Note: the PDK is modified. The flow below ran on ASAP7 with modified .lib files, in which the cells' delays, pin capacitances and power were randomly rescaled. The results are therefore not those of the original ASAP7. The other PDK files (.lef, .gds, wire RC) are unchanged.

### src/rtl/nes_pad_sequencer.sv
// nes_pad_sequencer: NES gamepad latch/clock sequencer with a synchronised serial capture per poll period.
// Define NES_PAD_EDGE_EN to add pressed_o, the buttons newly pressed since the previous frame.
module nes_pad_sequencer #(
    parameter int POLL_DIV   = 666666,
    parameter int LATCH_CYC  = 480,
    parameter int PULSE_HALF = 240
) (
    input  logic       clk_i,
    input  logic       reset_ni,
    input  logic       poll_en_i,
    input  logic       pad_data_ni,
    output logic       latch_o,
    output logic       pulse_o,
    output logic       poll_tick_o,
    output logic [7:0] buttons_o,
    output logic       valid_o,
    output logic       busy_o
`ifdef NES_PAD_EDGE_EN
    ,
    output logic [7:0] pressed_o
`endif
);
    localparam int MAX_CYC = (LATCH_CYC > PULSE_HALF) ? LATCH_CYC : PULSE_HALF;
    localparam int PH_W = (MAX_CYC > 1) ? $clog2(MAX_CYC) : 1;
    localparam int PC_W = (POLL_DIV > 1) ? $clog2(POLL_DIV) : 1;
    localparam logic [PH_W-1:0] LATCH_LAST = PH_W'(LATCH_CYC - 1);
    localparam logic [PH_W-1:0] HALF_LAST = PH_W'(PULSE_HALF - 1);
    localparam logic [PC_W-1:0] POLL_LAST = PC_W'(POLL_DIV - 1);

    typedef enum logic [2:0] {IDLE, LATCH, LATCH_LO, PULSE_HI, PULSE_LO, DONE} state_e;

    state_e          state_q, state_d;
    logic [PH_W-1:0] phase_q;
    logic [PC_W-1:0] poll_cnt_q;
    logic [2:0]      idx_q;
    logic [6:0]      shift_q;
    logic [1:0]      sync_q;
    logic            latch_q, pulse_q, valid_q;
    logic [7:0]      buttons_q;
    logic            tick, sample;
    logic [7:0]      new_buttons;

    assign tick        = poll_cnt_q == POLL_LAST;
    assign sample      = (state_q == LATCH_LO || state_q == PULSE_LO) && phase_q == HALF_LAST;
    assign new_buttons = ~{sync_q[1], shift_q};

    // Two-flop synchroniser for the asynchronous pad data, idling at released (1)
    always_ff @(posedge clk_i or negedge reset_ni) begin
        if (!reset_ni) sync_q <= 2'b11;
        else sync_q <= {sync_q[0], pad_data_ni};
    end

    // Free-running poll period counter, independent of the frame sequencer
    always_ff @(posedge clk_i or negedge reset_ni) begin
        if (!reset_ni) poll_cnt_q <= '0;
        else poll_cnt_q <= tick ? '0 : poll_cnt_q + 1'b1;
    end

    // Next-state decode; ticks outside IDLE are simply ignored
    always_comb begin
        state_d = state_q;
        unique case (state_q)
            IDLE:     if (tick && poll_en_i) state_d = LATCH;
            LATCH:    if (phase_q == LATCH_LAST) state_d = LATCH_LO;
            LATCH_LO: if (phase_q == HALF_LAST) state_d = PULSE_HI;
            PULSE_HI: if (phase_q == HALF_LAST) state_d = PULSE_LO;
            PULSE_LO: if (phase_q == HALF_LAST) state_d = (idx_q == 3'd7) ? DONE : PULSE_HI;
            DONE:     state_d = IDLE;
            default:  state_d = IDLE;
        endcase
    end

    // Frame sequencer: phase timing, serial capture and outputs registered from the next state
    always_ff @(posedge clk_i or negedge reset_ni) begin
        if (!reset_ni) begin
            state_q   <= IDLE;
            phase_q   <= '0;
            idx_q     <= '0;
            shift_q   <= '0;
            latch_q   <= 1'b0;
            pulse_q   <= 1'b0;
            valid_q   <= 1'b0;
            buttons_q <= '0;
        end else begin
            state_q <= state_d;
            phase_q <= (state_d != state_q || state_q == IDLE) ? '0 : phase_q + 1'b1;
            latch_q <= state_d == LATCH;
            pulse_q <= state_d == PULSE_HI;
            valid_q <= state_d == DONE;
            if (sample) begin
                shift_q <= {sync_q[1], shift_q[6:1]};
                idx_q   <= idx_q + 1'b1;
            end
            if (state_d == DONE) buttons_q <= new_buttons;
        end
    end

`ifdef NES_PAD_EDGE_EN
    logic [7:0] pressed_q;

    // Newly pressed buttons, presented only alongside valid
    always_ff @(posedge clk_i or negedge reset_ni) begin
        if (!reset_ni) pressed_q <= '0;
        else pressed_q <= (state_d == DONE) ? new_buttons & ~buttons_q : '0;
    end

    assign pressed_o = pressed_q;
`endif

    assign latch_o     = latch_q;
    assign pulse_o     = pulse_q;
    assign valid_o     = valid_q;
    assign buttons_o   = buttons_q;
    assign poll_tick_o = tick;
    assign busy_o      = state_q != IDLE;
endmodule

### config.mk
export PLATFORM = asap7
export DESIGN_NAME = nes_pad_sequencer
export DESIGN_NICKNAME = d
export VERILOG_FILES = /design/src/rtl/nes_pad_sequencer.sv
export SDC_FILE = /design/constraint.sdc
export NUM_CORES = 1
export LEC_CHECK = 0
export BC_NLDM_LIB_FILES = /design/modified/asap7sc7p5t_AO_RVT_FF_nldm_211120.lib /design/modified/asap7sc7p5t_INVBUF_RVT_FF_nldm_220122.lib /design/modified/asap7sc7p5t_OA_RVT_FF_nldm_211120.lib /design/modified/asap7sc7p5t_SIMPLE_RVT_FF_nldm_211120.lib /design/modified/asap7sc7p5t_SEQ_RVT_FF_nldm_220123.lib
export BUFFER_PORTS_ARGS = -buffer_cell BUFx2_ASAP7_75t_R
export CAP_MARGIN = 20
export CELL_PAD_IN_SITES_DETAIL_PLACEMENT = 1
export CELL_PAD_IN_SITES_GLOBAL_PLACEMENT = 2
export CORE_MARGIN = 1
export CORE_UTILIZATION = 39
export CORNER = BC
export CTS_CLUSTER_SIZE = 25
export DETAILED_ROUTE_END_ITERATION = 8
export GPL_TIMING_DRIVEN = 0
export PLACE_DENSITY = 0.79
export SYNTH_ARGS = -nofsm -noshare
export SYNTH_HDL_FRONTEND = slang
export SYNTH_SLANG_ARGS = --single-unit
### constraint.sdc
# times in ps, capacitances in fF
create_clock -name clk_i -period 320 [get_ports clk_i]
set_input_delay 80 -clock clk_i [delete_from_list [all_inputs] [get_ports clk_i]]
set_output_delay 80 -clock clk_i [all_outputs]
set_load 2 [all_outputs]
### asap7_excerpts/config.mk
# Excerpt of asap7/config.mk
# The design's config.mk overrides what is set with ?=.
export DONT_USE_CELLS          = *x1p*_ASAP7* *xp*_ASAP7*
export DONT_USE_CELLS          += SDF* ICG*
export MIN_ROUTING_LAYER       ?= M2
export MIN_CLK_ROUTING_LAYER   ?= M4
export MAX_ROUTING_LAYER       ?= M7
### asap7_excerpts/tech.lef
# Excerpt of asap7/lef/asap7_tech_1x_201209.lef
LAYER M2
  TYPE ROUTING ;
  DIRECTION HORIZONTAL ;
  WIDTH 0.018 ;
  PITCH 0.045 0.036 ;
END M2
LAYER M3
  TYPE ROUTING ;
  DIRECTION VERTICAL ;
  PITCH 0.036 ;
  WIDTH 0.018 ;
END M3
LAYER M4
  TYPE ROUTING ;
  DIRECTION HORIZONTAL ;
  PITCH 0.048 ;
  WIDTH 0.024 ;
END M4
LAYER M5
  TYPE ROUTING ;
  DIRECTION VERTICAL ;
  PITCH 0.048 ;
  WIDTH 0.024 ;
END M5
LAYER M6
  TYPE ROUTING ;
  DIRECTION HORIZONTAL ;
  PITCH 0.064 ;
  WIDTH 0.032 ;
END M6
LAYER M7
  TYPE ROUTING ;
  DIRECTION VERTICAL ;
  PITCH 0.064 ;
  WIDTH 0.032 ;
  TYPE ROUTING ;
  DIRECTION VERTICAL ;
END M7
# Excerpt of asap7/lef/asap7sc7p5t_28_R_1x_220121a.lef
SITE asap7sc7p5t
  CLASS CORE ;
  SIZE 0.054 BY 0.270 ;
END asap7sc7p5t
### asap7_excerpts/setRC.tcl
# Excerpt of asap7/setRC.tcl
# kohm/um and fF/um, for estimates until the routed wires are extracted.
set_layer_rc -layer M2 -resistance 4.62311E-02 -capacitance 1.84542E-01
set_layer_rc -layer M3 -resistance 3.63251E-02 -capacitance 1.53955E-01
set_layer_rc -layer M4 -resistance 2.03083E-02 -capacitance 1.89434E-01
set_layer_rc -layer M5 -resistance 1.93005E-02 -capacitance 1.71593E-01
set_layer_rc -layer M6 -resistance 1.18619E-02 -capacitance 1.76146E-01
set_layer_rc -layer M7 -resistance 1.25311E-02 -capacitance 1.47030E-01
set_wire_rc -signal -resistance 3.23151E-02 -capacitance 1.73323E-01
set_wire_rc -clock -resistance 5.13971E-02 -capacitance 1.44549E-01
### asap7_excerpts/modified/cells.lib
/* modified .lib: these are not the original PDK's values */
/* An excerpt, not the whole library; the values are the modified ones that the flow read. Cells:
   for some kinds of gate, the type with the most instances after synthesis of the first run. It
   also covers part of the worst setup path after layout of the first run. Some of that path's arcs
   have their delay table, with only the index points near the path's slews and loads. Further
   tables are examples, with their first few index points only. Units and nominal conditions, the
   same in each file, are given once. Everything else is left out. */
/* /design/modified/asap7sc7p5t_AO_RVT_FF_nldm_211120.lib (modified) */
library (asap7sc7p5t_AO_RVT_FF_nldm_211120) {
  delay_model : table_lookup;
  capacitive_load_unit (1,ff);
  leakage_power_unit : "1pW";
  time_unit : "1ps";
  voltage_unit : "1V";
  nom_voltage : 0.77;
  lu_table_template (delay_template_7x7_x1) {
    variable_1 : input_net_transition;
    variable_2 : total_output_net_capacitance;
  }
  cell (AOI21x1_ASAP7_75t_R) {
    area : 0.11664;
    leakage_power () {
      value : 145.427;
    }
    pin (Y) {
      direction : output;
      function : "(!A1 * !B) + (!A2 * !B)";
      timing () {
        related_pin : "A1";
        timing_sense : negative_unate;
        timing_type : combinational;
        cell_rise (delay_template_7x7_x1) {
          index_1 ("5, 10");
          index_2 ("0.36, 0.72");
          values ( \
            "10.0265, 11.7673", \
            "11.606, 13.5413" \
          );
        }
      }
    }
    pin (A1) {
      direction : input;
      capacitance : 1.42576;
    }
    pin (A2) {
      direction : input;
      capacitance : 1.25324;
    }
    pin (B) {
      direction : input;
      capacitance : 1.42786;
    }
  }
}
/* /design/modified/asap7sc7p5t_INVBUF_RVT_FF_nldm_220122.lib (modified) */
library (asap7sc7p5t_INVBUF_RVT_FF_nldm_211120) {
  lu_table_template (delay_template_7x7_x1) {
    variable_1 : input_net_transition;
    variable_2 : total_output_net_capacitance;
  }
  power_lut_template (power_template_7x7_x1) {
    variable_1 : input_transition_time;
    variable_2 : total_output_net_capacitance;
  }
  cell (BUFx3_ASAP7_75t_R) {
    area : 0.08748;
    pin (Y) {
      direction : output;
      function : "A";
      timing () {
        related_pin : "A";
        timing_sense : positive_unate;
        timing_type : combinational;
        cell_rise (delay_template_7x7_x1) {
          index_1 ("10, 20");
          index_2 ("1.44, 2.88");
          values ( \
            "19.4291, 21.8708", \
            "23.4217, 25.8926" \
          );
        }
      }
    }
    pin (A) {
      direction : input;
      capacitance : 0.894632;
    }
  }
  cell (BUFx6f_ASAP7_75t_R) {
    area : 0.1458;
    leakage_power () {
      value : 313.116;
    }
    pin (Y) {
      direction : output;
      function : "A";
    }
    pin (A) {
      direction : input;
      capacitance : 1.71978;
    }
  }
  cell (INVx1_ASAP7_75t_R) {
    area : 0.04374;
    leakage_power () {
      value : 28.3761;
    }
    pin (Y) {
      direction : output;
      function : "!A";
      internal_power () {
        related_pin : "A";
        rise_power (power_template_7x7_x1) {
          index_1 ("5, 10, 20");
          index_2 ("0.72, 1.44");
          values ( \
            "0.115524, 0.118979", \
            "0.11123, 0.11331", \
            "0.11273, 0.113543" \
          );
        }
      }
    }
    pin (A) {
      direction : input;
      capacitance : 0.902505;
    }
  }
  cell (INVx2_ASAP7_75t_R) {
    area : 0.05832;
    pin (Y) {
      direction : output;
      function : "!A";
      timing () {
        related_pin : "A";
        timing_sense : negative_unate;
        timing_type : combinational;
        cell_rise (delay_template_7x7_x1) {
          index_1 ("5, 10, 20");
          index_2 ("1.44, 2.88");
          values ( \
            "8.75518, 12.2349", \
            "11.2366, 15.2674", \
            "14.7835, 20.1606" \
          );
        }
        cell_fall (delay_template_7x7_x1) {
          index_1 ("20, 40, 80");
          index_2 ("1.44, 2.88");
          values ( \
            "12.5798, 17.6237", \
            "15.7873, 22.6038", \
            "19.506, 28.5491" \
          );
        }
      }
    }
    pin (A) {
      direction : input;
      capacitance : 1.74299;
    }
  }
}
/* /design/modified/asap7sc7p5t_OA_RVT_FF_nldm_211120.lib (modified) */
library (asap7sc7p5t_OA_RVT_FF_nldm_211120) {
  lu_table_template (delay_template_7x7_x1) {
    variable_1 : input_net_transition;
    variable_2 : total_output_net_capacitance;
  }
  cell (OAI21x1_ASAP7_75t_R) {
    area : 0.11664;
    leakage_power () {
      value : 135.53;
    }
    pin (Y) {
      direction : output;
      function : "(!A1 * !A2) + (!B)";
      timing () {
        related_pin : "A1";
        timing_sense : negative_unate;
        timing_type : combinational;
        cell_rise (delay_template_7x7_x1) {
          index_1 ("5, 10, 20");
          index_2 ("0.72, 1.44, 2.88");
          values ( \
            "7.54786, 9.44464, 13.1145", \
            "9.03822, 10.9052, 14.5864", \
            "11.5255, 13.8348, 17.7779" \
          );
        }
      }
    }
    pin (A1) {
      direction : input;
      capacitance : 1.23921;
    }
    pin (A2) {
      direction : input;
      capacitance : 1.07892;
    }
    pin (B) {
      direction : input;
      capacitance : 1.37889;
    }
  }
}
/* /design/modified/asap7sc7p5t_SIMPLE_RVT_FF_nldm_211120.lib (modified) */
library (asap7sc7p5t_SIMPLE_RVT_FF_nldm_250407) {
  lu_table_template (delay_template_7x7) {
    variable_1 : input_net_transition;
    variable_2 : total_output_net_capacitance;
  }
  power_lut_template (power_template_7x7) {
    variable_1 : input_transition_time;
    variable_2 : total_output_net_capacitance;
  }
  cell (AND2x2_ASAP7_75t_R) {
    area : 0.08748;
    cell_leakage_power : 105.098;
    leakage_power () {
      value : 105.098;
    }
    pin (Y) {
      direction : output;
      function : "(A * B)";
      timing () {
        related_pin : "A";
        timing_sense : positive_unate;
        timing_type : combinational;
        cell_rise (delay_template_7x7) {
          index_1 ("5, 10");
          index_2 ("1.44, 2.88, 5.76");
          values ( \
            "18.4713, 21.6342, 27.0901", \
            "19.7043, 22.8641, 28.3128" \
          );
        }
      }
      internal_power () {
        related_pin : "B";
        rise_power (power_template_7x7) {
          index_1 ("5, 10");
          index_2 ("1.44, 2.88, 5.76");
          values ( \
            "0.410007, 0.423698, 0.436876", \
            "0.403807, 0.415775, 0.430286" \
          );
        }
      }
    }
    pin (A) {
      direction : input;
      capacitance : 0.593803;
    }
    pin (B) {
      direction : input;
      capacitance : 0.605862;
    }
  }
  cell (NAND2x1_ASAP7_75t_R) {
    area : 0.08748;
    cell_leakage_power : 75.9437;
    leakage_power () {
      value : 75.9437;
    }
    pin (Y) {
      direction : output;
      function : "(!A) + (!B)";
      timing () {
        related_pin : "A";
        timing_sense : negative_unate;
        timing_type : combinational;
        cell_rise (delay_template_7x7) {
          index_1 ("5, 10, 20");
          index_2 ("0.72, 1.44");
          values ( \
            "11.3998, 14.3431", \
            "13.8092, 16.7701", \
            "18.0726, 21.5956" \
          );
        }
      }
    }
    pin (A) {
      direction : input;
      capacitance : 1.08977;
    }
    pin (B) {
      direction : input;
      capacitance : 1.09136;
    }
  }
  cell (NOR2x1_ASAP7_75t_R) {
    area : 0.08748;
    cell_leakage_power : 76.149;
    leakage_power () {
      value : 76.149;
    }
    pin (Y) {
      direction : output;
      function : "(!A * !B)";
      timing () {
        related_pin : "A";
        timing_sense : negative_unate;
        timing_type : combinational;
        cell_rise (delay_template_7x7) {
          index_1 ("5, 10, 20");
          index_2 ("0.72, 1.44, 2.88");
          values ( \
            "11.6695, 14.9185, 21.2731", \
            "13.7656, 17.1183, 23.5047", \
            "16.4661, 20.4634, 27.5597" \
          );
        }
      }
    }
    pin (A) {
      direction : input;
      capacitance : 1.47074;
    }
    pin (B) {
      direction : input;
      capacitance : 1.49066;
    }
  }
  cell (OR4x1_ASAP7_75t_R) {
    area : 0.10206;
    cell_leakage_power : 99.0206;
    leakage_power () {
      value : 99.0206;
    }
    pin (Y) {
      direction : output;
      function : "(A) + (B) + (C) + (D)";
    }
    pin (A) {
      direction : input;
      capacitance : 0.886856;
    }
    pin (B) {
      direction : input;
      capacitance : 0.828421;
    }
    pin (C) {
      direction : input;
      capacitance : 0.826651;
    }
    pin (D) {
      direction : input;
      capacitance : 0.851098;
    }
  }
  cell (OR4x2_ASAP7_75t_R) {
    area : 0.11664;
    pin (Y) {
      direction : output;
      function : "(A) + (B) + (C) + (D)";
      timing () {
        related_pin : "C";
        timing_sense : positive_unate;
        timing_type : combinational;
        cell_fall (delay_template_7x7) {
          index_1 ("5, 10, 20");
          index_2 ("2.88, 5.76");
          values ( \
            "33.7314, 38.8683", \
            "34.6122, 39.7523", \
            "36.3058, 41.4459" \
          );
        }
      }
    }
    pin (A) {
      direction : input;
      capacitance : 0.886887;
    }
    pin (B) {
      direction : input;
      capacitance : 0.82886;
    }
    pin (C) {
      direction : input;
      capacitance : 0.825772;
    }
    pin (D) {
      direction : input;
      capacitance : 0.850115;
    }
  }
  cell (TIEHIx1_ASAP7_75t_R) {
    area : 0.04374;
    cell_leakage_power : 1.15025;
    leakage_power () {
      value : 1.15025;
    }
    pin (H) {
      direction : output;
      function : "1";
    }
  }
  cell (XNOR2x2_ASAP7_75t_R) {
    area : 0.16038;
    cell_leakage_power : 197.587;
    leakage_power () {
      value : 197.587;
    }
    pin (Y) {
      direction : output;
      function : "(A * B) + (!A * !B)";
      timing () {
        related_pin : "A";
        timing_sense : non_unate;
        timing_type : combinational;
        cell_rise (delay_template_7x7) {
          index_1 ("5, 10");
          index_2 ("1.44, 2.88");
          values ( \
            "29.6515, 32.8939", \
            "31.3037, 34.5538" \
          );
        }
      }
    }
    pin (A) {
      direction : input;
      capacitance : 1.51514;
    }
    pin (B) {
      direction : input;
      capacitance : 1.42008;
    }
  }
}
/* /design/modified/asap7sc7p5t_SEQ_RVT_FF_nldm_220123.lib (modified) */
library (asap7sc7p5t_SEQ_RVT_FF_nldm_220123) {
  lu_table_template (delay_template_7x7) {
    variable_1 : input_net_transition;
    variable_2 : total_output_net_capacitance;
  }
  power_lut_template (passive_power_template_7x1) {
    variable_1 : input_transition_time;
  }
  cell (DFFASRHQNx1_ASAP7_75t_R) {
    area : 0.37908;
    leakage_power () {
      value : 230.712;
    }
    pin (QN) {
      direction : output;
      function : "IQN";
      timing () {
        related_pin : "CLK";
        timing_sense : non_unate;
        timing_type : rising_edge;
        cell_rise (delay_template_7x7) {
          index_1 ("40, 80, 160");
          index_2 ("2.88, 5.76, 11.52");
          values ( \
            "59.9163, 70.5625, 88.6983", \
            "65.5775, 76.2171, 94.3627", \
            "72.8893, 83.5359, 101.636" \
          );
        }
      }
    }
    pin (CLK) {
      direction : input;
      capacitance : 0.633972;
      internal_power () {
        when : "(!D * !RESETN * !SETN * !QN)";
        rise_power (passive_power_template_7x1) {
          index_1 ("5, 10");
          values ( \
            "0.270945, 0.267025" \
          );
        }
      }
    }
    pin (D) {
      direction : input;
      capacitance : 0.785521;
    }
    pin (RESETN) {
      direction : input;
      capacitance : 1.01167;
    }
    pin (SETN) {
      direction : input;
      capacitance : 1.46722;
    }
    ff (IQN,IQNN) {
      clear : "!SETN";
      clocked_on : "CLK";
      next_state : "!D";
      preset : "!RESETN";
    }
  }
}
Results with the modified .lib:
== Word-level counts from Yosys, hierarchy flattened ==
Cells that the tools add are included.
Storage, ports and cells
  bits of input ports: 4
  flip-flop bits (word level): 55
Cells by class
  add/subtract/negate cells: 3
  muxes and demuxes: 9
  bitwise operators: 1
  reductions and logical operators: 6
  equal/unequal tests: 12
Operators with widths (count)
  $add 20x1->20 const B: 1
  $eq 20x20->1 const B: 1
  $mux 20: 1
  $mux 3: 6
  $pmux 3 s5: 1
  $add 9x1->9 const B: 1
  $eq 3x2->1 const B: 3
  $eq 3x3->1 const B: 3
  $eq 9x8->1 const B: 1
  $eq 9x9->1 const B: 1
  $mux 9: 1
  $not 8->8: 1
  $eq 3x1->1 const B: 2
  $add 3x1->3 const B: 1
  $logic_not 3->1: 1
  $ne 3x3->1: 1
  $reduce_bool 3->1: 1
  $logic_and 1x1->1: 2
  $logic_or 1x1->1: 2

== Depth between registers and ports, before layout ==
Gate-level depths: netlist of the first run.
  word-level depth: 7
  gate-level depth with buffers: 9

== Worst setup path after synthesis of the first run ==
Ideal clock, no wire load.
  kind: register to register
  start point: register phase_q[0]
  end point: register buttons_q[0] (netlist: buttons_o[0])
  data arrival time: 330.1 ps
  stages on the path, launching flop included: 9
  clock period less this slack: 347.0 ps
  slack: -27.0 ps
  setup time: 16.8 ps
  path through: DFFASRHQNx1 -> OR4x1 -> OR5x1 -> BUFx6f -> OR3x1 -> BUFx6f -> OA211x2 -> NOR2x2 -> AO22x2
On the way
  cells in the longest elaborated chain, start to end: 4
  elaborated cells on any way between the ends: 8
  those cells by class: 3 x eq/ne; 5 x mux
RTL lines
  start: declaration: line 33  | logic [PH_W-1:0] phase_q;
  start signal: assignment: line 86  | phase_q <= (state_d != state_q || state_q == IDLE) ? '0 : phase_q + 1'b1;
  $eq 9x8->1 or $eq 9x9->1 (tied branches)
  $mux 3, on equally long branches
  $pmux 3 s5 (*): line 62  | unique case (state_q)
  $eq 3x3->1 (*): line 94  | if (state_d == DONE) buttons_q <= new_buttons;
  end signal: assignment: line 94
  end: declaration: line 39  | logic [7:0] buttons_q;
Every way passes the cells marked *; elsewhere a longest branch is shown, timed or not.
A chain may end at the register's enable or synchronous reset.

== Worst setup path after layout of the first run ==
  start point: register poll_cnt_q[16]
  end point: output poll_tick_o
On the way
  cells in the longest elaborated chain, start to end: 1
RTL lines
  start: declaration: line 34  | logic [PC_W-1:0] poll_cnt_q;
  start signal: assignment: line 56  | else poll_cnt_q <= tick ? '0 : poll_cnt_q + 1'b1;
  $eq 20x20->1: line 43  | assign tick = poll_cnt_q == POLL_LAST;
  end: declaration: line 14  | output logic poll_tick_o,
No other way between the ends.

== The excerpt's cells in the synthesized netlist of the first run ==
Cells by type
  DFFASRHQNx1: count 55, area of all instances 20.849 sq um
  INVx1: count 38, area of all instances 1.662 sq um
  AND2x2: count 22, area of all instances 1.925 sq um
  OR4x1: count 13, area of all instances 1.327 sq um
  XNOR2x2: count 10, area of all instances 1.604 sq um
  NAND2x1: count 10, area of all instances 0.875 sq um
  NOR2x1: count 8, area of all instances 0.700 sq um
  AOI21x1: count 7, area of all instances 0.816 sq um
  OAI21x1: count 6, area of all instances 0.700 sq um
  BUFx6f: count 3, area of all instances 0.437 sq um
  OR4x2: count 1, area of all instances 0.117 sq um
  BUFx3: count 1, area of all instances 0.087 sq um
  TIEHIx1: count 1, area of all instances 0.044 sq um
  types not in the excerpt (17): count 73, area of all instances 8.092 sq um
  total: count 248, area of all instances 39.235 sq um

== Worst setup path after layout of the first run, arc by arc ==
Extracted parasitics: loads include the wires, and delays are computed at the effective capacitance, not at the whole load.
Launch
  kind: register to output
  clock arrival at the launching flip-flop: 78.4 ps
Arc by arc
  DFFASRHQNx1: pins CLK to QN, edge in and out rise to rise, input wire delay 0.0 ps, slew at the input 75.2 ps, output load 2.93 fF, cell delay 64.9 ps
  INVx2: pins A to Y, edge in and out rise to fall, input wire delay 0.4 ps, slew at the input 30.9 ps, output load 1.87 fF, cell delay 16.1 ps
  OR4x1: pins D to Y, edge in and out fall to fall, input wire delay 0.1 ps, slew at the input 20.4 ps, output load 2.15 fF, cell delay 32.2 ps
  OR4x2: pins C to Y, edge in and out fall to fall, input wire delay 0.4 ps, slew at the input 17.8 ps, output load 3.40 fF, cell delay 36.7 ps
  INVx2: pins A to Y, edge in and out fall to rise, input wire delay 0.5 ps, slew at the input 17.3 ps, output load 0.94 fF, cell delay 12.1 ps
  BUFx3: pins A to Y, edge in and out rise to rise, input wire delay 0.1 ps, slew at the input 13.4 ps, output load 2.15 fF, cell delay 21.9 ps
End of the path
  data arrival time: 263.9 ps
  required time: 240.0 ps
  slack: -23.9 ps

Results with the modified .lib:
==> impl_metrics.sql, run 1 <==
INSERT INTO impl_metrics (metric_group, metric, value, unit) VALUES
('timing', 'maxSlewViolCount', '0', ''),
('timing', 'tightestPinTransition', '104.7', 'ps'),
('die', 'coreArea', '97.10', 'um^2'),
('layout', 'area.growth.synth_to_final', '25.79', '%'),
('placed_design', 'preCtsSetupSlack', '-40.56', 'ps'),
('timing', 'slew-limit-headroom', '0.6727', ''),
('cts', 'tritoncts', 'done', ''),
('power', 'netSwitchingFraction', '0.4222', ''),
('die', 'chipWidth', '12.03', 'um'),
('route', 'routedLengthm2', '271', 'um'),
('synthesis', 'post_synthesis_register_bit_count', '55', ''),
('critical_path', 'critical_path.startpoint_type', 'register', ''),
('synthesis', 'postSynthCellCount', '248', ''),
('power', 'power_frac_comb', '0.055', ''),
('layout', 'final_cell_area', '49.35', 'um^2'),
('critical_path', 'start_to_end_type_of_the_worst_setup_path', 'register to output pin', ''),
('power', 'sequentialPowerShare', '0.440', ''),
('timing', 'finalClockSkew', '10.72', 'ps'),
('cts', 'cts.sinks', '55', ''),
('synthesis', 'asyncSetResetFlopFracSynth', '1.000', ''),
('critical_path', 'critPathMostFrequentCell', 'INVx2', ''),
('die', 'die_y', '12.03', 'um'),
('power', 'powerDensity', '6155', 'mW/mm^2'),
('power', 'power_report.internal_total', '0.1755', 'mW'),
('die', 'floorplan.die_area', '144.7', 'um^2'),
('timing', 'min_period', '343.9', 'ps'),
('synthesis', 'postSynthAreaPerCell', '0.1582', 'um^2'),
('critical_path', 'endpoint_arrival_time_on_the_critical_path', '264', 'ps'),
('route', 'drt_pre_antenna_iters', '2', ''),
('die', 'pin_count', '17', ''),
('global_route', 'groute.usage.overall', '0.05762', ''),
('critical_path', 'cp.required', '240', 'ps'),
('timing', 'finalWorstSetupSlack', '-23.94', 'ps'),
('synthesis', 'synth-seq-area-share', '0.5314', ''),
('synthesis', 'netlist_top_cells_count', 'DFFASRHQNx1 (55), INVx1 (38), AND2x2 (22)', ''),
('cts', 'clkLatencyLatePin', '78', 'ps'),
('route', 'post-route-drc-count', '0', ''),
('power', 'clock_power_share', '0.505', ''),
('critical_path', 'cp-end-kind', 'output pin', ''),
('status', 'outcome', 'finished, violations left', ''),
('critical_path', 'critical_path.max_stage_delay', '65', 'ps'),
('route', 'dr_wl_m4', '34', 'um'),
('cts', 'cts_inserted_buffers', '5', ''),
('cts', 'cts-root-to-sink-buffers', '2', ''),
('placed_design', 'port_buffers', '16', ''),
('cts', 'worst_setup_hold_path_clk_slew', '75', 'ps'),
('layout', 'antenna_cells', '0', ''),
('hold_path', 'hold_path.class', 'input pin to asynchronous set/reset pin', ''),
('route', 'drt_first_iter_violations', '47', ''),
('die', 'rows', '36', ''),
('job', 'max_cap_violations', '0', ''),
('synthesis', 'synthMostInstantiatedCell', 'DFFASRHQNx1', ''),
('timing', 'rsz_0062_raised_after_global_routing', 'true', ''),
('synthesis', 'synth.top_cell.area_share', '0.5314', ''),
('placed_design', 'placed_cell_areas', '44.86', 'um^2'),
('power', 'p_leak', '36.63', 'nW'),
('timing', 'final-hold-violation-count', '0', ''),
('timing', 'setup-violations-final', '15', ''),
('status', 'violations', 'setup timing', ''),
('layout', 'post_route_cells_drive_above_1_share', '0.3764', ''),
('global_route', 'first_global_vias', '2434', ''),
('route', 'drt.antenna.violating_nets', '0', ''),
('route', 'detail_route.wirelength', '646', 'um'),
('critical_path', 'timing.rr.start', 'phase_q[0]$_DFF_PN0_', ''),
('synthesis', 'synthFlopType', 'DFFASRHQNx1', ''),
('timing', 'totalNegativeSetupSlack', '-203.6', 'ps'),
('cts', 'clk_root_buffer_cell', 'BUFx2', ''),
('timing', 'fmaxAchievable', '2907', 'MHz'),
('placed_design', 'gp_routability_congestion', '0.5055', ''),
('global_route', 'grt_overflow_total', '0', ''),
('synthesis', 'synthesis.yosys.warnings', '1', '');
==> power by group through the flow <==
stage / Sequential (mW) / Clock [mW] / Combinational [mW]
2_1_floorplan: 0.135 / 0 / 0.00751
3_3_place_gp: 0.136 / 0 / 0.0142
3_5_place_dp: 0.136 / 0 / 0.0142
4_1_cts: 0.134 / 0.156 / 0.0144
5_1_grt: 0.134 / 0.164 / 0.0180
6_report: 0.134 / 0.154 / 0.0167
==> worst max-delay path, delay by kind of cell, from the launching register on <==
family	cells	cell delay, ps
buffers and inverters	3	50
and+or+nand+nor	2	69
DFF	1	65
==> placed cells by master (no fill, tap or decap) <==
cell type     synthesis  layout
NOR2x2                1       3
AO21x2                0       1
OA21x2                1       1
DFFASRHQNx1          55      55
OR4x1                13      12
AO22x2                3       3
NOR2x1                8       7
OR4x2                 1       2
OAI21x1               6       6
BUFx12f               0       2
BUFx2                 3      22
BUFx16f               0       1
BUFx3                 1      29
AOI22x1               6       6
AO32x1                2       2
XNOR2x2              10      10
AND4x1                3       3
AO221x2               1       1
OA211x2               3       3
BUFx4f                0       1
NOR3x1                3       3
CKINVDCx6p67          0       1
AND2x2               22      22
BUFx6f                3       3
INVx4                 0       1
OR5x2                 0       1
AO21x1                5       4
AOI21x1               7       7
AND3x1               13      13
OR5x1                 5       4
INVx1                38      26
NAND2x1              10      10
OR3x4                 2       2
XOR2x2                6       6
TIEHIx1               1      55
OR3x1                 9       9
OR2x2                 7       7
INVx2                 0      12
==> registers in the layout (all words and copies together) (netlist names) <==
signal      cells
pulse_o         1
idx_q           3
state_q         3
poll_cnt_q     20
buttons_o       8
latch_o         1
valid_o         1
sync_q          2
phase_q         9
shift_q         7
==> through the flow <==
stage / hold WS (ps) / utilization / instances / power (mW)
floorplan: 41.00 / - / 302 / 0.1428
global placement: 45.17 / 0.4620 / 390 / 0.1499
detailed placement: 45.21 / 0.4620 / 390 / 0.1499
CTS: 13.61 / 0.4934 / 417 / 0.3048
global route: 8.459 / 0.5083 / 428 / 0.3160
finish: 12.54 / 0.5083 / 428 / 0.3038
==> final cells by class <==
type | count | area (um^2)
clock inverters | 2 | 0.4374
tie cells | 55 | 2.406
fillers | 644 | 47.75
plain buffers | 3 | 0.3645
clock buffers | 6 | 0.6853
flip-flops and latches | 55 | 20.85
well taps | 72 | 2.100
inverters | 38 | 1.837
repair buffers | 49 | 4.491
multi-input cells | 148 | 16.18
==> routing by layer <==
metal  share of wire  vias up  track usage
M1                 -      985            -
M2              0.42     1456       0.1333
M6                 0        0            0
M3              0.51       63       0.1178
M5             0.015        0      0.01459
M4             0.053        9      0.01548
M7                 0        -            0
==> cells by family after synthesis <==
kind of cell / synth area share
AO/OA/AOI/OAI: 0.1048
AND/OR/NAND/NOR: 0.2360
other: 0.001115
flip-flops: 0.5314
XOR/XNOR: 0.06540
buffers and inverters: 0.06132
==> final timing paths <==
path / cells past startpoint / slack (ps) / endpoint
min in group clk_i: 2 / 15 / sync_q[0]$_DFF_PN1_
setup / recovery: 5 / -24 / poll_tick_o
max in group asynchronous: 2 / 215 / sync_q[1]$_DFF_PN1_
hold / removal: 1 / 13 / poll_cnt_q[9]$_DFF_PN0_
hold reg to reg: 1 / 44 / sync_q[1]$_DFF_PN1_
setup reg to reg: 8 / -22 / buttons_o[0]$_DFFE_PN0P_
==> repair_timing <==
item                                    4_1_cts  5_1_grt
hold endpoints to repair                      1        0
setup buffers                                18       11
hold buffers                                  1        0
cloned                                        1        1
pin swaps                                     7       16
resized for setup                            15        6
endpoints found under the setup margin       20       20
Power figures use the tool's default switching activity.
==> inputs of run 2 (changes only) <==
--- a/config.mk
+++ b/config.mk
@@ -5,6 +5,8 @@
 export SDC_FILE = /design/constraint.sdc
 export NUM_CORES = 1
 export LEC_CHECK = 0
+export ABC_AREA = 1
+export ABC_CLOCK_PERIOD_IN_PS = 320
 export BC_NLDM_LIB_FILES = /design/modified/asap7sc7p5t_AO_RVT_FF_nldm_211120.lib /design/modified/asap7sc7p5t_INVBUF_RVT_FF_nldm_220122.lib /design/modified/asap7sc7p5t_OA_RVT_FF_nldm_211120.lib /design/modified/asap7sc7p5t_SIMPLE_RVT_FF_nldm_211120.lib /design/modified/asap7sc7p5t_SEQ_RVT_FF_nldm_220123.lib
 export BUFFER_PORTS_ARGS = -buffer_cell BUFx2_ASAP7_75t_R
 export CAP_MARGIN = 20
@@ -15,7 +17,6 @@
 export CORNER = BC
 export CTS_CLUSTER_SIZE = 25
 export DETAILED_ROUTE_END_ITERATION = 8
-export GPL_TIMING_DRIVEN = 0
 export PLACE_DENSITY = 0.79
 export SYNTH_ARGS = -nofsm -noshare
 export SYNTH_HDL_FRONTEND = slang
Results with the modified .lib:
==> run 2 against run 1 <==
Effect of this change: flip-flop and latch count did not move; setup slack improved by 3.1 ps; non-clock buffer count fell by 9; critical endpoint unchanged; final cell count is 6.3% higher; core utilization shrank 3.0 points; design area is 2.5% higher; synthesized cell count grew 11%; critical path type unchanged; maximum frequency rose by 0.90%; routed wire length increased by 10%; largest cell class unchanged; area after synthesis is 7.0% higher; sequential power fell by 5%; the flow still finishes with violations (setup timing).
==> impl_metrics.sql, run 2 <==
INSERT INTO impl_metrics (metric_group, metric, value, unit) VALUES
('power', 'power_frac_comb', '0.061', ''),
('synthesis', 'synthMostInstantiatedCell', 'DFFASRHQNx1', ''),
('synthesis', 'synth-seq-area-share', '0.4965', ''),
('route', 'post-route-drc-count', '0', ''),
('global_route', 'grt_overflow_total', '0', ''),
('cts', 'worst_setup_hold_path_clk_slew', '64', 'ps'),
('timing', 'fmaxAchievable', '2934', 'MHz'),
('global_route', 'groute.usage.overall', '0.06190', ''),
('synthesis', 'postSynthCellCount', '276', ''),
('hold_path', 'hp-start', 'pad_data_ni', ''),
('timing', 'final.period_utilization', '1.065', ''),
('synthesis', 'synth_top_cells_by_area', 'DFFASRHQNx1 (50%), OAI21x1 (8.6%), XOR2x2 (6.1%), INVx1 (4.3%), NOR2x1 (3.3%)', ''),
('critical_path', 'r2r_end', 'phase_q[8]$_DFF_PN0_', ''),
('critical_path', 'endpoint_arrival_time_on_the_critical_path', '261', 'ps'),
('placed_design', 'placed_cell_areas', '48.20', 'um^2'),
('timing', 'final-hold-violation-count', '0', ''),
('route', 'drt_pre_antenna_iters', '2', ''),
('timing', 'min_period', '340.9', 'ps'),
('hold_path', 'hold_path.class', 'input pin to register', ''),
('global_route', 'global_route_wire_length_before_repair', '1.223', 'mm'),
('global_route', 'first_global_vias', '2614', ''),
('power', 'irDropWorstVdd', '2387', 'uV'),
('critical_path', 'cp.required', '240', 'ps'),
('critical_path', 'cp-end-kind', 'output pin', ''),
('timing', 'tightestPinTransition', '138.2', 'ps'),
('die', 'rows', '38', ''),
('power', 'netSwitchingFraction', '0.4408', ''),
('synthesis', 'synth.distinct_cells', '30', ''),
('layout', 'most-common-layout-cells', 'DFFASRHQNx1 (55), TIEHIx1 (55), INVx1 (40)', ''),
('cts', 'tritoncts', 'done', ''),
('die', 'coreArea', '105.8', 'um^2'),
('synthesis', 'synthesis.yosys.warnings', '1', ''),
('critical_path', 'max_fo_critical_path', '3', ''),
('layout', 'num-fill-cells', '715', ''),
('placed_design', 'place.detailed.instances', '427', ''),
('status', 'outcome', 'finished, violations left', ''),
('cts', 'cts_h_tree_depth', '2', ''),
('hold_path', 'min_delay_path_depth', '2', ''),
('synthesis', 'syn_area', '41.99', 'um^2'),
('synthesis', 'asyncSetResetFlopFracSynth', '1.000', ''),
('synthesis', 'netlist_top_cells_count', 'DFFASRHQNx1 (55), INVx1 (41), OAI21x1 (31)', ''),
('die', 'initial_util', '0.3968', ''),
('status', 'violations', 'setup timing', ''),
('timing', 'rsz_0062_raised_after_global_routing', 'true', ''),
('cts', 'cts.sinks', '55', ''),
('route', 'avgViaCountPerCell', '5.776', ''),
('layout', 'ff_latch_area', '20.85', 'um^2'),
('die', 'chipWidth', '12.38', 'um'),
('layout', 'multi_input_area', '18.78', 'um^2'),
('synthesis', 'synth.top_cell.area_share', '0.4965', ''),
('layout', 'largest_register_ff_count', '20', ''),
('placed_design', 'gp_routability_congestion', '0.5216', ''),
('synthesis', 'postSynthAreaPerCell', '0.1521', 'um^2'),
('layout', 'area.growth.synth_to_final', '20.45', '%'),
('timing', 'slew-limit-headroom', '0.5681', ''),
('critical_path', 'timing.rr.start', 'state_q[1]$_DFF_PN0_', ''),
('hold_path', 'min_delay_worst_endpoint', 'sync_q[0]$_DFF_PN1_', ''),
('synthesis', 'post_synthesis_register_bit_count', '55', ''),
('placed_design', 'detailedPlacementHpwl', '534.6', 'um'),
('layout', 'finalNetCount', '382', ''),
('layout', 'final_cell_area', '50.58', 'um^2'),
('power', 'post-layout-total-power', '0.2668', 'mW'),
('job', 'max_cap_violations', '0', ''),
('die', 'floorplan.die_area', '153.2', 'um^2'),
('route', 'drt.antenna.violating_nets', '0', ''),
('die', 'die_y', '12.38', 'um'),
('route', 'dr_total_vias', '2628', ''),
('power', 'power_report.internal_total', '0.1492', 'mW'),
('route', 'detail_route.wirelength', '711', 'um'),
('power', 'powerDensity', '5275', 'mW/mm^2'),
('cts', 'cts-root-to-sink-buffers', '2', ''),
('placed_design', 'port_buffers', '16', ''),
('route', 'wl_m3', '365', 'um'),
('route', 'detail_route.wl_per_cell', '1.563', 'um'),
('global_route', 'grt_start_max_net_pins', '25', ''),
('layout', 'final_cells', '455', ''),
('critical_path', 'critical_path.startpoint_type', 'register', ''),
('cts', 'cts_inserted_buffers', '5', ''),
('timing', 'finalWorstSetupSlack', '-20.86', 'ps'),
('route', 'routedLengthm2', '301', 'um'),
('power', 'clock_power_share', '0.464', ''),
('layout', 'registers.top_by_ff_count', 'poll_cnt_q', ''),
('route', 'drt_first_iter_violations', '64', ''),
('layout', 'antenna_cells', '0', ''),
('synthesis', 'yosys.area.top_type', 'DFFASRHQNx1', ''),
('timing', 'finalClockSkew', '10.21', 'ps'),
('power', 'total_net_switching_power', '0.1176', 'mW'),
('timing', 'maxSlewViolCount', '0', ''),
('route', 'dr_wl_m4', '31', 'um'),
('synthesis', 'synthFlopType', 'DFFASRHQNx1', ''),
('critical_path', 'r2r_setup_slack', '14', 'ps'),
('power', 'p_leak', '35.56', 'nW'),
('power', 'sequentialPowerShare', '0.475', ''),
('critical_path', 'worstRegToRegCells', '7', ''),
('timing', 'setup-violations-final', '1', ''),
('layout', 'post_route_cells_drive_above_1_share', '0.3245', ''),
('die', 'pin_count', '17', ''),
('cts', 'clk_root_buffer_cell', 'BUFx2', ''),
('critical_path', 'start_to_end_type_of_the_worst_setup_path', 'register to output pin', ''),
('cts', 'clkLatencyLatePin', '76', 'ps');
run 2: cell count changes in the layout (fill, tap and decap cells not counted), sizes merged, moves of 7 or more:
cell and change:
AOI21 -7, XOR2 +10, OAI21 +25, INV +8, AND2 -9, OR2 +9
NAND2 +7, XNOR2 -8, NOR2 +8, BUF -9
run 2: metrics by stage:
step	setup WS, ps	TNS (ps)	util	hold slack (ps)
after floorplan	39.51	0	-	41.00
after global placement	29.21	0	0.4555	41.41
after detailed placement	30.47	0	0.4555	42.36
after CTS	-21.76	-21.76	0.4746	16.32
after global routing	-35.04	-35.04	0.4780	11.56
final	-20.86	-20.86	0.4780	18.56
run 2: cells by family (layout without fill, tap and decap cells):
logic type,count (synthesis),after routing,share of synthesized area
and+or+nand+nor,108,108,0.2545
DFF,55,55,0.4965
other,1,55,0.001042
buffers and inverters,47,96,0.05521
AOI/OAI and AO/OA,47,47,0.1240
xor gates and xnor gates,18,18,0.06875
run 2: critical path: stages, from the launching register on:
cell and delay (ps):
DFFASRHQNx1 64, NOR2x1 21, NAND2x1 18, OR3x1 27, OR2x2 23, INVx2 12, BUFx3 22
run 2: area by class of cell:
class / count / area share
Clock buffer: 6 / 0.008648
Clock inverter: 2 / 0.003459
Inverter: 45 / 0.04093
Multi-Input combinational cell: 173 / 0.3713
Sequential cell: 55 / 0.4122
Tap cell: 76 / 0.04382
Tie cell: 55 / 0.04756
Timing Repair Buffer: 43 / 0.07207
run 2: what timing repair did:
action / 4_1_cts / 5_1_grt
endpoints found under the setup margin: 1 / 2
hold endpoints to repair: 1 / 0
pin swaps: 4 / 3
resized for setup: 2 / 0
setup buffers: 15 / 4
hold buffers: 1 / 0
run 2: worst max-delay path by stage:
stage / start / endpoint / slack (ps) / depth (start not counted)
2_1_floorplan: state_q[1]$_DFF_PN0_ / phase_q[0]$_DFF_PN0_ / 40 / 8
3_3_place_gp: state_q[1]$_DFF_PN0_ / buttons_o[4]$_DFFE_PN0P_ / 29 / 8
3_5_place_dp: state_q[1]$_DFF_PN0_ / buttons_o[5]$_DFFE_PN0P_ / 30 / 8
4_1_cts: poll_cnt_q[17]$_DFF_PN0_ / poll_tick_o / -22 / 6
5_1_grt: poll_cnt_q[17]$_DFF_PN0_ / poll_tick_o / -35 / 6
6_report: poll_cnt_q[17]$_DFF_PN0_ / poll_tick_o / -21 / 6
run 2: layer usage:
metal	vias to the layer above	GRT usage	share of wire
M5	0	0.01633	0.018
M6	0	0	0
M2	1500	0.1422	0.42
M4	17	0.01474	0.044
M7	-	0	0
M3	62	0.1288	0.51
M1	1049	-	-
run 2: power groups by stage:
stage / clock [mW] / combinational [mW] / sequential [mW]
floorplan: 0 / 0.00783 / 0.129
global placement: 0 / 0.0161 / 0.129
detailed placement: 0 / 0.0160 / 0.129
CTS: 0.127 / 0.0162 / 0.127
global route: 0.135 / 0.0176 / 0.127
finish: 0.124 / 0.0163 / 0.127
==> inputs of run 3 (changes only) <==
--- a/config.mk
+++ b/config.mk
@@ -8,15 +8,15 @@
 export ABC_AREA = 1
 export ABC_CLOCK_PERIOD_IN_PS = 320
 export BC_NLDM_LIB_FILES = /design/modified/asap7sc7p5t_AO_RVT_FF_nldm_211120.lib /design/modified/asap7sc7p5t_INVBUF_RVT_FF_nldm_220122.lib /design/modified/asap7sc7p5t_OA_RVT_FF_nldm_211120.lib /design/modified/asap7sc7p5t_SIMPLE_RVT_FF_nldm_211120.lib /design/modified/asap7sc7p5t_SEQ_RVT_FF_nldm_220123.lib
-export BUFFER_PORTS_ARGS = -buffer_cell BUFx2_ASAP7_75t_R
 export CAP_MARGIN = 20
 export CELL_PAD_IN_SITES_DETAIL_PLACEMENT = 1
 export CELL_PAD_IN_SITES_GLOBAL_PLACEMENT = 2
 export CORE_MARGIN = 1
-export CORE_UTILIZATION = 39
+export CORE_UTILIZATION = 40
 export CORNER = BC
 export CTS_CLUSTER_SIZE = 25
 export DETAILED_ROUTE_END_ITERATION = 8
+export DONT_BUFFER_PORTS = 1
 export PLACE_DENSITY = 0.79
 export SYNTH_ARGS = -nofsm -noshare
 export SYNTH_HDL_FRONTEND = slang
Results with the modified .lib:
==> run 3 against run 2 <==
Effect of this change: the flow still finishes with violations (setup timing); critical path depth decreased by 1; maximum frequency up 3.1%; highest routed layer unchanged; critical endpoint unchanged; register-to-register slack worse by 4 ps; design area is 3.6% lower; power increased by 10%; global-route usage down 0.12 points; sequential share of layout area rose by 1.5 points; first-iteration DRC count is 36% lower; combinational power fell by 7%; worst hold slack lost 6.2 ps; flip-flop and latch count is the same.
==> impl_metrics.sql, run 3 (synthesis gave the netlist of run 2 again) <==
INSERT INTO impl_metrics (metric_group, metric, value, unit) VALUES
('power', 'power_report.internal_total', '0.1681', 'mW'),
('critical_path', 'endpoint_arrival_time_on_the_critical_path', '251', 'ps'),
('placed_design', 'detailedPlacementHpwl', '511.2', 'um'),
('cts', 'cts_h_tree_depth', '2', ''),
('route', 'drt_pre_antenna_iters', '4', ''),
('timing', 'final.period_utilization', '1.033', ''),
('critical_path', 'cp.required', '240', 'ps'),
('power', 'sequentialPowerShare', '0.433', ''),
('critical_path', 'critical_path.max_stage_delay', '71', 'ps'),
('timing', 'rsz_0062_raised_after_global_routing', 'true', ''),
('route', 'drt_first_iter_violations', '41', ''),
('route', 'avgViaCountPerCell', '5.967', ''),
('critical_path', 'start_to_end_type_of_the_worst_setup_path', 'register to output pin', ''),
('cts', 'worst_setup_hold_path_clk_slew', '70', 'ps'),
('die', 'initial_util', '0.4118', ''),
('timing', 'maxSlewViolCount', '0', ''),
('layout', 'area.growth.synth_to_final', '16.11', '%'),
('die', 'pin_count', '17', ''),
('route', 'detail_route.wirelength', '691', 'um'),
('cts', 'clkLatencyLatePin', '78', 'ps'),
('route', 'drt.antenna.violating_nets', '0', ''),
('layout', 'largest_register_ff_count', '20', ''),
('die', 'rows', '37', ''),
('cts', 'tritoncts', 'done', ''),
('timing', 'setup-violations-final', '1', ''),
('layout', 'registers.top_by_ff_count', 'poll_cnt_q', ''),
('hold_path', 'hold_path.class', 'input pin to asynchronous set/reset pin', ''),
('power', 'netSwitchingFraction', '0.4280', ''),
('placed_design', 'placed_cell_areas', '46.51', 'um^2'),
('route', 'dr_wl_m4', '32', 'um'),
('cts', 'clk_root_buffer_cell', 'BUFx2', ''),
('critical_path', 'crit_slowest_cell', 'DFFASRHQNx1', ''),
('critical_path', 'critical_path.startpoint_type', 'register', ''),
('placed_design', 'gp_routability_congestion', '0.5062', ''),
('route', 'wl_m3', '349', 'um'),
('layout', 'final_cell_area', '48.76', 'um^2'),
('timing', 'tightestPinTransition', '102.6', 'ps'),
('timing', 'finalWorstSetupSlack', '-10.70', 'ps'),
('global_route', 'first_global_vias', '2523', ''),
('power', 'clock_power_share', '0.516', ''),
('die', 'floorplan.die_area', '149.9', 'um^2'),
('timing', 'min_period', '330.7', 'ps'),
('status', 'violations', 'setup timing', ''),
('critical_path', 'critical_path_buf_inv_count', '1', ''),
('power', 'powerDensity', '6030', 'mW/mm^2'),
('timing', 'final-hold-violation-count', '0', ''),
('global_route', 'groute.usage.overall', '0.06068', ''),
('timing', 'slew-limit-headroom', '0.6793', ''),
('timing', 'final.hold.worst_slack', '12.37', 'ps'),
('route', 'dr_total_vias', '2542', ''),
('placed_design', 'preCtsSetupSlack', '29.05', 'ps'),
('layout', 'finalNetCount', '355', ''),
('global_route', 'grt_start_max_net_pins', '56', ''),
('power', 'irDropWorstVdd', '2433', 'uV'),
('global_route', 'global_route_wire_length_before_repair', '1.194', 'mm'),
('layout', 'antenna_cells', '0', ''),
('timing', 'finalClockSkew', '9.781', 'ps'),
('critical_path', 'cell_chain_critical_path', 'NOR2x1 -> NAND2x1 -> OR3x1 -> OR2x6 -> INVx4', ''),
('route', 'detail_route.wl_per_cell', '1.622', 'um'),
('critical_path', 'cp-end-kind', 'output pin', ''),
('critical_path', 'critPathTopFamily', 'simple AND/OR/NAND/NOR gates', ''),
('die', 'coreArea', '102.0', 'um^2'),
('job', 'max_cap_violations', '0', ''),
('die', 'die_y', '12.25', 'um'),
('placed_design', 'port_buffers', '0', ''),
('route', 'post-route-drc-count', '0', ''),
('power', 'p_leak', '32.68', 'nW'),
('cts', 'cts.sinks', '55', ''),
('route', 'routedLengthm2', '294', 'um'),
('layout', 'most-common-layout-cells', 'DFFASRHQNx1 (55), TIEHIx1 (55), INVx1 (40)', ''),
('die', 'chipWidth', '12.25', 'um'),
('power', 'power_frac_comb', '0.051', ''),
('timing', 'fmaxAchievable', '3024', 'MHz'),
('cts', 'cts-root-to-sink-buffers', '2', ''),
('power', 'total_net_switching_power', '0.1258', 'mW'),
('critical_path', 'max_fo_critical_path', '4', ''),
('global_route', 'grt_overflow_total', '0', ''),
('cts', 'cts_inserted_buffers', '5', ''),
('status', 'outcome', 'finished, violations left', ''),
('layout', 'post_route_cells_drive_above_1_share', '0.2727', '');
run 3: final timing paths:
kind,startpoint,endpoint,slack [ps],cells past startpoint
worst min-delay path,reset_ni,buttons_o[7]$_DFFE_PN0P_,12,1
worst max-delay path,poll_cnt_q[17]$_DFF_PN0_,poll_tick_o,-11,5
max in group asynchronous,reset_ni,sync_q[0]$_DFF_PN1_,259,1
worst min register to register,sync_q[0]$_DFF_PN1_,sync_q[1]$_DFF_PN1_,44,1
min in group clk_i,pad_data_ni,sync_q[0]$_DFF_PN1_,15,2
worst max register to register,state_q[0]$_DFF_PN0_,phase_q[0]$_DFF_PN0_,9,7
run 3: cell type report:
type	count	area, um^2
clock buffers	6	0.6853
clock inverters	2	0.2333
fillers	660	53.20
inverters	45	2.100
multi-input cells	173	18.87
flip-flops and latches	55	20.85
well taps	74	2.158
tie cells	55	2.406
repair buffers	16	1.458
run 3: routing by layer:
layer	global-route usage	vias to the layer above	share of wire
M7	0	-	0
M6	0	0	0
M5	0.01465	0	0.022
M4	0.01657	17	0.046
M3	0.1247	66	0.51
M2	0.1399	1464	0.43
M1	-	995	-
run 3: worst reg2reg max path, stage by stage, from the launching register on:
cell and delay [ps]:
DFFASRHQNx1 76, INVx2 36, AND3x1 38, OAI21x1 14, OAI21x1 13, NOR2x2 25
NAND2x1 49, AND4x2 41
run 3: what timing repair did:
item	in CTS	in global routing
hold buffers	3	0
hold endpoints to repair	56	0
setup buffers	7	3
endpoints found under the setup margin	1	1
pin swaps	3	1
run 3: power groups by stage:
stage	Clock [mW]	Sequential, mW	Combinational (mW)
global route	0.163	0.128	0.0164
CTS	0.157	0.127	0.0150
detailed placement	0	0.129	0.00789
floorplan	0	0.129	0.00783
global placement	0	0.129	0.00789
finish	0.152	0.127	0.0151
run 3: stage by stage:
stage | util | cells | setup TNS [ps] | power (mW)
floorplan | - | 330 | 0 | 0.1368
global placement | 0.4562 | 405 | 0 | 0.1369
detailed placement | 0.4562 | 405 | 0 | 0.1369
CTS | 0.4756 | 423 | -16.63 | 0.2990
global route | 0.4782 | 426 | -23.44 | 0.3075
finish | 0.4782 | 426 | -10.70 | 0.2940
